$ cat config.mk
export PLATFORM = ihp-sg13g2
export DESIGN_NAME = cal_field_counter_flat
export DESIGN_NICKNAME = d
export VERILOG_FILES = /design/src/rtl/cal_field_counter_if.sv /design/src/rtl/cal_field_counter.sv /design/src/flat_wrapper.sv
export SDC_FILE = /design/constraint.sdc
export NUM_CORES = 1
export LEC_CHECK = 0
export BUFFER_PORTS_ARGS = -buffer_cell sg13g2_buf_2
export CORE_MARGIN = 18
export CORE_UTILIZATION = 40
export DETAILED_ROUTE_END_ITERATION = 6
export GPL_ROUTABILITY_DRIVEN = 0
export PLACE_DENSITY = 0.72
export SLEW_MARGIN = 0
export SYNTH_ARGS = -nofsm -noshare
export SYNTH_HDL_FRONTEND = slang
export SYNTH_SLANG_ARGS = --single-unit
$ cat constraint.sdc
create_clock -name clk -period 1.6 [get_ports clk]
set_input_delay 0.08 -clock clk [delete_from_list [all_inputs] [get_ports clk]]
set_output_delay 0.08 -clock clk [all_outputs]
set_load 0.1 [all_outputs]
$ cat src/rtl/cal_field_counter_if.sv
// Bus bundle for cal_field_counter: key/chain/load inputs and the registered field outputs.
interface cal_field_counter_if #(
  parameter int WIDTH = 6
);
  logic             manual_set;
  logic             up;
  logic             down;
  logic             carry_in;
  logic             borrow_in;
  logic [WIDTH-1:0] dyn_max;
  logic             load;
  logic [WIDTH-1:0] load_val;
  logic [WIDTH-1:0] value;
  logic             carry_out;
  logic             borrow_out;
  logic             at_max;

  modport master (
    output manual_set, up, down, carry_in, borrow_in, dyn_max, load, load_val,
    input  value, carry_out, borrow_out, at_max
  );

  modport slave (
    input  manual_set, up, down, carry_in, borrow_in, dyn_max, load, load_val,
    output value, carry_out, borrow_out, at_max
  );
endinterface

$ cat src/rtl/cal_field_counter.sv
// Generic calendar/time field counter with runtime ceiling, chained carry/borrow and manual adjust.
// Optional key auto-repeat is built when AUTOREPEAT_EN is defined.
module cal_field_counter #(
  parameter int WIDTH      = 6,
  parameter int MIN_VAL    = 1,
  parameter int MAX_VAL    = 31,
  parameter int RESET_VAL  = 1,
  parameter int REPEAT_DLY = 50,
  parameter int REPEAT_PER = 10
) (
  input  logic               clk,
  input  logic               rst_n,
  cal_field_counter_if.slave bus
);
  localparam int W1 = WIDTH + 1;
  localparam logic [WIDTH:0]   MINV = W1'(MIN_VAL);
  localparam logic [WIDTH:0]   MAXV = W1'(MAX_VAL);
  localparam logic [WIDTH-1:0] RSTV = WIDTH'(RESET_VAL);

  if (MIN_VAL > MAX_VAL || RESET_VAL < MIN_VAL || RESET_VAL > MAX_VAL ||
      REPEAT_DLY < 1 || REPEAT_PER < 1) begin : g_param_chk
    $error("cal_field_counter: inconsistent parameters");
  end

  logic [WIDTH-1:0] value_q;
  logic             carry_q, borrow_q, at_max_q;
  logic [WIDTH:0]   dmax, em, cur, nxt, lv;
  logic             co_n, bo_n;
  logic             up_prev, down_prev;
  logic             up_rise, down_rise;
  logic             step_up, step_dn;

  always_comb begin
    dmax = {1'b0, bus.dyn_max};
    em   = dmax;
    if (dmax < MINV)      em = MINV;
    else if (dmax > MAXV) em = MAXV;
  end

  assign up_rise   = bus.up   & ~up_prev;
  assign down_rise = bus.down & ~down_prev;

  // Previous-key registers reset to 1 so a key held through reset gives no step.
  always_ff @(posedge clk) begin
    if (!rst_n) begin
      up_prev   <= 1'b1;
      down_prev <= 1'b1;
    end else begin
      up_prev   <= bus.up;
      down_prev <= bus.down;
    end
  end

`ifdef AUTOREPEAT_EN
  typedef enum logic [1:0] {IDLE, DELAY, REPEAT} rpt_t;
  localparam int TMAX = (REPEAT_DLY > REPEAT_PER) ? REPEAT_DLY : REPEAT_PER;
  localparam int TW   = $clog2(TMAX + 1);
  localparam logic [TW-1:0] T_DLY = TW'(REPEAT_DLY);
  localparam logic [TW-1:0] T_PER = TW'(REPEAT_PER);
  localparam logic [TW-1:0] T_ONE = TW'(1);

  rpt_t          st  [2];
  logic [TW-1:0] tmr [2];
  logic [1:0]    key, rise, step_k;
  logic          hold_ok;

  assign key     = {bus.down, bus.up};
  assign rise    = {down_rise, up_rise};
  // Both keys down, or leaving manual mode, aborts any repeat in progress.
  assign hold_ok = bus.manual_set & ~(&key);

  always_comb begin
    step_k = '0;
    for (int k = 0; k < 2; k++) begin
      if (hold_ok) begin
        case (st[k])
          IDLE:    step_k[k] = rise[k];
          DELAY:   step_k[k] = key[k] && (tmr[k] == T_DLY);
          REPEAT:  step_k[k] = key[k] && (tmr[k] == T_PER);
          default: step_k[k] = 1'b0;
        endcase
      end
    end
  end

  always_ff @(posedge clk) begin
    for (int k = 0; k < 2; k++) begin
      if (!rst_n) begin
        st[k]  <= IDLE;
        tmr[k] <= '0;
      end else if (!key[k] || !hold_ok) begin
        st[k]  <= IDLE;
        tmr[k] <= '0;
      end else begin
        case (st[k])
          IDLE: if (rise[k]) begin
            st[k]  <= DELAY;
            tmr[k] <= T_ONE;
          end
          DELAY: if (tmr[k] == T_DLY) begin
            st[k]  <= REPEAT;
            tmr[k] <= T_ONE;
          end else begin
            tmr[k] <= tmr[k] + T_ONE;
          end
          REPEAT: tmr[k] <= (tmr[k] == T_PER) ? T_ONE : tmr[k] + T_ONE;
          default: begin
            st[k]  <= IDLE;
            tmr[k] <= '0;
          end
        endcase
      end
    end
  end

  assign step_up = step_k[0];
  assign step_dn = step_k[1];
`else
  assign step_up = up_rise & ~down_rise;
  assign step_dn = down_rise & ~up_rise;
`endif

  // A value above eff_max counts as "at eff_max" so carry still wraps and pulses.
  always_comb begin
    cur  = {1'b0, value_q};
    lv   = {1'b0, bus.load_val};
    nxt  = cur;
    co_n = 1'b0;
    bo_n = 1'b0;
    if (bus.load) begin
      if (lv < MINV)    nxt = MINV;
      else if (lv > em) nxt = em;
      else              nxt = lv;
    end else if (bus.manual_set && step_up) begin
      nxt = (cur >= em) ? MINV : cur + 1'b1;
    end else if (bus.manual_set && step_dn) begin
      nxt = (cur <= MINV) ? em : cur - 1'b1;
    end else if (!bus.manual_set && bus.carry_in && !bus.borrow_in) begin
      if (cur >= em) begin
        nxt  = MINV;
        co_n = 1'b1;
      end else begin
        nxt = cur + 1'b1;
      end
    end else if (!bus.manual_set && bus.borrow_in && !bus.carry_in) begin
      if (cur <= MINV) begin
        nxt  = em;
        bo_n = 1'b1;
      end else begin
        nxt = cur - 1'b1;
      end
    end else if (cur > em) begin
      nxt = em;
    end
  end

  always_ff @(posedge clk) begin
    if (!rst_n) begin
      value_q  <= RSTV;
      carry_q  <= 1'b0;
      borrow_q <= 1'b0;
      at_max_q <= 1'b0;
    end else begin
      value_q  <= nxt[WIDTH-1:0];
      carry_q  <= co_n;
      borrow_q <= bo_n;
      at_max_q <= (nxt == em);
    end
  end

  assign bus.value      = value_q;
  assign bus.carry_out  = carry_q;
  assign bus.borrow_out = borrow_q;
  assign bus.at_max     = at_max_q;
endmodule
$ cat src/flat_wrapper.sv
// flat-port wrapper written by rule: the top's interface ports become plain ports
module cal_field_counter_flat 
#(
  parameter int WIDTH      = 6,
  parameter int MIN_VAL    = 1,
  parameter int MAX_VAL    = 31,
  parameter int RESET_VAL  = 1,
  parameter int REPEAT_DLY = 50,
  parameter int REPEAT_PER = 10
)
  (clk, rst_n, bus_manual_set, bus_up, bus_down, bus_carry_in, bus_borrow_in, bus_dyn_max, bus_load, bus_load_val, bus_value, bus_carry_out, bus_borrow_out, bus_at_max);
  cal_field_counter_if #(.WIDTH(WIDTH)) bus_i ();
  input  logic clk;
  input  logic rst_n;
  input wire logic [$bits(bus_i.manual_set)-1:0] bus_manual_set;
  input wire logic [$bits(bus_i.up)-1:0] bus_up;
  input wire logic [$bits(bus_i.down)-1:0] bus_down;
  input wire logic [$bits(bus_i.carry_in)-1:0] bus_carry_in;
  input wire logic [$bits(bus_i.borrow_in)-1:0] bus_borrow_in;
  input wire logic [$bits(bus_i.dyn_max)-1:0] bus_dyn_max;
  input wire logic [$bits(bus_i.load)-1:0] bus_load;
  input wire logic [$bits(bus_i.load_val)-1:0] bus_load_val;
  output wire logic [$bits(bus_i.value)-1:0] bus_value;
  output wire logic [$bits(bus_i.carry_out)-1:0] bus_carry_out;
  output wire logic [$bits(bus_i.borrow_out)-1:0] bus_borrow_out;
  output wire logic [$bits(bus_i.at_max)-1:0] bus_at_max;
  assign bus_i.manual_set = bus_manual_set;
  assign bus_i.up = bus_up;
  assign bus_i.down = bus_down;
  assign bus_i.carry_in = bus_carry_in;
  assign bus_i.borrow_in = bus_borrow_in;
  assign bus_i.dyn_max = bus_dyn_max;
  assign bus_i.load = bus_load;
  assign bus_i.load_val = bus_load_val;
  assign bus_value = bus_i.value;
  assign bus_carry_out = bus_i.carry_out;
  assign bus_borrow_out = bus_i.borrow_out;
  assign bus_at_max = bus_i.at_max;
  cal_field_counter #(.WIDTH(WIDTH), .MIN_VAL(MIN_VAL), .MAX_VAL(MAX_VAL), .RESET_VAL(RESET_VAL), .REPEAT_DLY(REPEAT_DLY), .REPEAT_PER(REPEAT_PER)) u_core (.clk(clk), .rst_n(rst_n), .bus(bus_i));
endmodule
==> flow_metrics.py, run 1 <==
metrics = {
    "setup_path": {
        "endpoint_kind": "flop",
        "crit_path_start_kind": "flop",
        "reg2reg_from": "u_core.bus.value[4]$_SDFF_PN0_",
        "cp_max_fo": 7,
        "worstPathArrival_ns": 1.77,
        "crit_type": "reg -> reg",
        "crit_start": "u_core.bus.value[4]$_SDFF_PN0_",
        "worstPathRequired_ns": 1.64,
    },
    "routing": {
        "wl_metal2_mm": 3.96,
        "first_pass_iters": 4,
        "wl_metal4_um": 377,
        "dr_wl_metal3_mm": 3.05,
        "wirelength_mm": 7.39,
        "vias": 2067,
        "wl_per_cell_um": 22.0,
        "antenna_left": 0,
        "vias_per_cell": 6.15,
        "drc": 0,
        "first_iter_violations": 167,
    },
    "layout": {
        "antenna_cells": 0,
        "nets": 357,
        "fin_area_mm2": 0.00358,
        "area_growth_pct": 24.0,
        "drive_gt1_frac": 0.158,
    },
    "floorplan": {
        "initial_core_util": 0.411,
        "die_h_um": 121,
        "ios": 29,
        "rows": 22,
        "nWellTaps": 0,
        "core_mm2": 0.00703,
        "die_x_um": 121,
        "die_area_mm2": 0.0146,
    },
    "timing": {
        "max_slew_margin": 0.913,
        "finalSetupViolations": 2,
        "drv_fanout": 0,
        "hold_violations": 0,
        "period_share": 1.08,
        "setup_slack_ns": -0.129,
        "fmax_ghz": 0.579,
        "rsz0062_at_grt": "true",
        "tns_ns": -0.194,
        "maxSlewViolCount": 0,
        "whs_ns": 0.0757,
        "period_needed_ns": 1.73,
        "skew_ns": 0.00261,
        "tightestPinTransition_ns": 0.218,
    },
    "global_routing": {
        "antenna_found_initial": 0,
        "grt_use_metal3": 0.110,
        "grt_most_used_layer": "Metal2",
        "grt_pass1_wl_mm": 12.1,
        "use_metal2": 0.188,
        "grt_pass1_vias": 2035,
        "metal4_usage": 0.000657,
        "grt_max_degree": 9,
        "gr-total-overflow": 0,
        "track_usage": 0.0725,
    },
    "clocking": {
        "root_buffer": "buf_4",
        "path_clk_slew_ns": 0.04,
        "htreeDepth": 1,
        "cts_tree": "built",
        "cts.sinks": 11,
        "clk_path_buf_depth": 2,
        "hold_buffers": 0,
        "cts_buffers": 3,
        "clock_latency_ns": 0.17,
    },
    "synth": {
        "avgSynthCellArea_um2": 12.0,
        "synth-seq-cells": 11,
        "netlist_area_mm2": 0.00289,
        "postSynthCellCount": 240,
        "yosysSeqAreaShare": 0.187,
        "yosys.cell_types.count": 37,
        "yosysWarnings": 1,
    },
    "placement": {
        "place_ws_ns": -0.139,
        "port_buffers": 28,
        "place_area_mm2": 0.00345,
        "place_hpwl_mm": 6.07,
    },
    "min_path": {
        "worstHoldStart": "bus_up",
        "hold_path.class": "in -> reg",
    },
    "run_status": {
        "violations": "setup timing",
        "run_status": "finished, violations left",
    },
    "power": {
        "p_leak_nw": 226,
        "ir_drop_v": 0.00272,
        "power_mw": 0.965,
        "power_density_mw_per_mm2": 269,
    },
    "job": {
        "cap_violations": 0,
    },
}
==> report_power, final <==
part / internal (mW) / total [mW] / switching (mW)
clock network: 0.0709 / 0.133 / 0.0616
registers: 0.388 / 0.406 / 0.0177
logic: 0.175 / 0.426 / 0.251
==> path summary, 6_finish.rpt <==
check	end	slack [ns]	cells after the start
worst max-delay path	u_core.bus.at_max$_SDFF_PN0_	-0.13	9
worst min register to register	u_core.bus.borrow_out$_SDFF_PP0_	0.39	1
worst max register to register	u_core.bus.at_max$_SDFF_PN0_	-0.13	9
worst min-delay path	u_core.up_prev$_SDFF_PN1_	0.08	2
==> layout make-up <==
class	instances	area, um2
clock buffer	3	43.5
multi-input combinational	202	2080
timing repair buffer	96	757
tie	11	79.8
fill	452	3450
sequential	11	546
clock inverter	1	5.44
inverter	12	65.3
==> critical path, cell delays in order (launching register included) <==
cell and delay [ns]:
dfrbpq_2 0.23, xnor2_1 0.10, a22oi_1 0.11, a21oi_2 0.14, nor2b_2 0.16, a21o_1 0.14, mux2_1 0.17, a221oi_1 0.20
nand4_1 0.18, nor4_2 0.15
==> cells by family after synthesis <==
kind of cell	share of synthesized area
muxes	0.0578
other	0.00251
buffers and inverters	0.0981
and+or+nand+nor	0.407
xor gates and xnor gates	0.0352
AOI/OAI and AO/OA	0.213
DFF	0.187
==> synth_stat cells, drive strengths merged <==
library cell,n,area share
or2,3,0.0094
or3,2,0.0088
or4,3,0.015
nand3b,2,0.0088
mux2,9,0.058
nand4,5,0.019
a22oi,4,0.015
a21o,5,0.022
o21ai,21,0.066
a221oi,9,0.045
nand2,13,0.033
tiehi,1,0.0025
nor4,6,0.030
nand3,11,0.035
nor2,26,0.067
and2,13,0.041
nand2b,13,0.041
dfrbpq,11,0.19
buf,14,0.075
xnor2,6,0.030
xor2,1,0.0050
nor2b,8,0.026
inv,12,0.023
nor3,19,0.060
a21oi,20,0.065
and3,3,0.013
==> flip-flops by register name, indices dropped and copies added, names as in the netlist <==
signal / count
u_core.bus.value: 6
u_core.bus.at_max: 1
u_core.bus.borrow_out: 1
u_core.bus.carry_out: 1
u_core.down_prev: 1
u_core.up_prev: 1
==> metal layers <==
layer | share of wire | vias up
Metal1 | - | 1042
Metal2 | 0.54 | 933
Metal3 | 0.41 | 92
Metal4 | 0.051 | 0
Metal5 | 0 | -
==> placed cells by master, fill, tap and decap left out, drive strengths merged <==
cell type / netlist / final
or2: 3 / 3
inv: 12 / 13
or4: 3 / 3
a221oi: 9 / 9
and2: 13 / 13
o21ai: 21 / 21
xor2: 1 / 1
nor3: 19 / 19
nor2: 26 / 26
nand4: 5 / 5
xnor2: 6 / 6
nand2b: 13 / 13
a22oi: 4 / 4
or3: 2 / 2
and3: 3 / 3
a21oi: 20 / 20
nand3: 11 / 11
nand2: 13 / 13
dfrbpq: 11 / 11
nor2b: 8 / 8
nand3b: 2 / 2
nor4: 6 / 6
buf: 14 / 99
tiehi: 1 / 11
a21o: 5 / 5
mux2: 9 / 9
==> what timing repair did <==
item | 4_1_cts | 5_1_grt
setup buffers | 7 | 1
gates resized for setup | 0 | 3
pin swaps | 6 | 2
endpoints found under the setup margin | 2 | 4
==> stage by stage <==
stage | utilization | std cells
after detailed placement | 0.491 | 324
after CTS | 0.505 | 335
after floorplan | - | 250
after global placement | 0.491 | 324
final | 0.510 | 336
after global routing | 0.510 | 336
Note: power is estimated with default switching activity, not from simulation.
==> run 2: changes to the inputs <==
HOLD_SLACK_MARGIN = 0.1   (was not set)
MAX_ROUTING_LAYER = Metal4   (was not set)
==> run 2 against run 1 <==
Compared with the run above: the run still ends with setup timing unresolved; clock power is essentially flat; hold slack gained 0.078 ns; sequential share of layout area shrank 0.21 points.
==> flow_metrics.py, run 2 (same netlist as run 1, synthesis figures left out) <==
metrics = {
    "layout": {
        "layout_common_cells": "buf_1 (63), buf_2 (33), nor2_1 (24)",
        "drive_gt1_frac": 0.156,
        "finalCoreUtilization": 0.517,
        "fillers": 447,
        "multi_input_area_mm2": 0.00208,
        "regArea_um2": 546,
        "final_common_cell": "buf_1",
        "area_growth_pct": 25.7,
        "largest_reg_flops": 6,
        "antenna_cells": 0,
        "nets": 360,
        "stdcell_count": 339,
    },
    "timing": {
        "period_share": 1.08,
        "setup_slack_ns": -0.128,
        "finalSetupViolations": 2,
        "period_needed_ns": 1.73,
        "max_slew_margin": 0.913,
        "tns_ns": -0.192,
        "drv_fanout": 0,
        "fmax_ghz": 0.579,
        "maxSlewViolCount": 0,
        "hold_violations": 0,
        "tightestPinTransition_ns": 0.219,
        "skew_ns": 0.00267,
        "rsz0062_at_grt": "true",
    },
    "power": {
        "p_int_mw": 0.638,
        "clkPwrFrac": 0.137,
        "power_mw": 0.968,
        "comb_power_share": 0.444,
        "power_density_mw_per_mm2": 267,
        "switching_power_mw": 0.330,
        "p_seq_frac": 0.419,
        "ir_drop_v": 0.00198,
        "p_sw_frac": 0.341,
        "p_leak_nw": 224,
    },
    "min_path": {
        "worstHoldStart": "bus_borrow_in",
        "hold_path.class": "in -> reg",
    },
    "run_status": {
        "run_status": "finished, violations left",
        "violations": "setup timing",
    },
    "floorplan": {
        "ios": 29,
        "nWellTaps": 0,
        "initial_core_util": 0.411,
        "die_h_um": 121,
        "rows": 22,
        "die_area_mm2": 0.0146,
        "die_x_um": 121,
        "core_mm2": 0.00703,
    },
    "placement": {
        "place_hpwl_mm": 6.07,
        "place_inst": 324,
        "port_buffers": 28,
    },
    "setup_path": {
        "crit_path_start_kind": "flop",
        "slowest_delay_ns": 0.23,
        "crit_chain": "xnor2_1 -> a22oi_1 -> a21oi_2 -> nor2b_2 -> a21o_1 -> mux2_1 -> a221oi_1 -> nand4_1 -> nor4_2",
        "cpLargestDelayFamily": "compound AO/OA/AOI/OAI gates",
        "crit_buf_inv": 0,
        "reg2reg_from": "u_core.bus.value[4]$_SDFF_PN0_",
        "crit_start": "u_core.bus.value[4]$_SDFF_PN0_",
        "cp_max_fo": 7,
        "crit_type": "reg -> reg",
        "cp_slowest_cell": "dfrbpq_2",
        "endpoint_kind": "flop",
        "worstPathArrival_ns": 1.77,
        "worstPathRequired_ns": 1.64,
    },
    "routing": {
        "drc": 0,
        "wl_metal4_um": 455,
        "vias_per_cell": 6.15,
        "first_iter_violations": 121,
        "vias": 2086,
        "wirelength_mm": 7.39,
        "wl_per_cell_um": 21.8,
        "wl_metal2_mm": 3.88,
        "first_pass_iters": 4,
        "dr_wl_metal3_mm": 3.05,
        "antenna_left": 0,
    },
    "clocking": {
        "path_clk_slew_ns": 0.04,
        "clk_path_buf_depth": 2,
        "clock_latency_ns": 0.17,
        "root_buffer": "buf_4",
        "cts_buffers": 3,
        "cts.sinks": 11,
        "cts_tree": "built",
        "htreeDepth": 1,
    },
    "global_routing": {
        "gr-total-overflow": 0,
        "grt_pass1_vias": 2063,
        "grt_max_degree": 9,
        "grt_pass1_wl_mm": 12.2,
        "track_usage": 0.101,
        "antenna_found_initial": 0,
    },
    "job": {
        "cap_violations": 0,
    },
}
run 2: cell types whose count changed in the layout (fill, tap and decap cells not counted):
cell / delta
dlygate4sd3_1: +3
run 2: cell type report:
type | count | share of cell area
multi-input combinational | 202 | 0.574
tie | 11 | 0.0220
clock inverter | 1 | 0.00150
inverter | 12 | 0.0180
sequential | 11 | 0.150
timing repair buffer | 99 | 0.222
clock buffer | 3 | 0.0120
run 2: through the flow:
stage          cell area (um2)  setup slack (ns)  hold slack [ns]
5_1_grt                   3630            -0.256            0.163
3_5_place_dp              3450            -0.139            0.257
6_report                  3630            -0.128            0.153
3_3_place_gp              3450           -0.0836            0.254
4_1_cts                   3600           -0.0743            0.151
2_1_floorplan             2980            -0.125            0.145
run 2: final timing paths:
kind,endpoint,slack [ns],depth (start not counted)
min reg2reg,u_core.bus.borrow_out$_SDFF_PP0_,0.40,1
min,u_core.bus.carry_out$_SDFF_PP0_,0.15,3
max reg2reg,u_core.bus.at_max$_SDFF_PN0_,-0.13,9
max,u_core.bus.at_max$_SDFF_PN0_,-0.13,9
run 2: tightest hold or removal path: stages:
cell    delay, ns
buf_2        0.06
or3_1        0.10
nor3_1       0.05
run 2: power by group through the flow:
stage,Combinational [mW],Clock (mW),Sequential (mW)
floorplan,0.250,0,0.449
CTS,0.421,0.139,0.405
global route,0.469,0.150,0.408
detailed placement,0.406,0,0.411
finish,0.430,0.132,0.406
global placement,0.401,0,0.411
run 2: what timing repair did:
item / in CTS / in global routing
setup buffers: 7 / 1
hold buffers: 3 / 0
pin swaps: 6 / 2
endpoints found under the hold margin: 3 / 0
endpoints found under the setup margin: 2 / 4
resized for setup: 0 / 3
run 2: layer usage:
metal	vias to the layer above	GRT usage	share of wire
Metal3	100	0.111	0.41
Metal4	0	0.000657	0.062
Metal5	-	-	0
Metal2	938	0.188	0.53
Metal1	1048	-	-
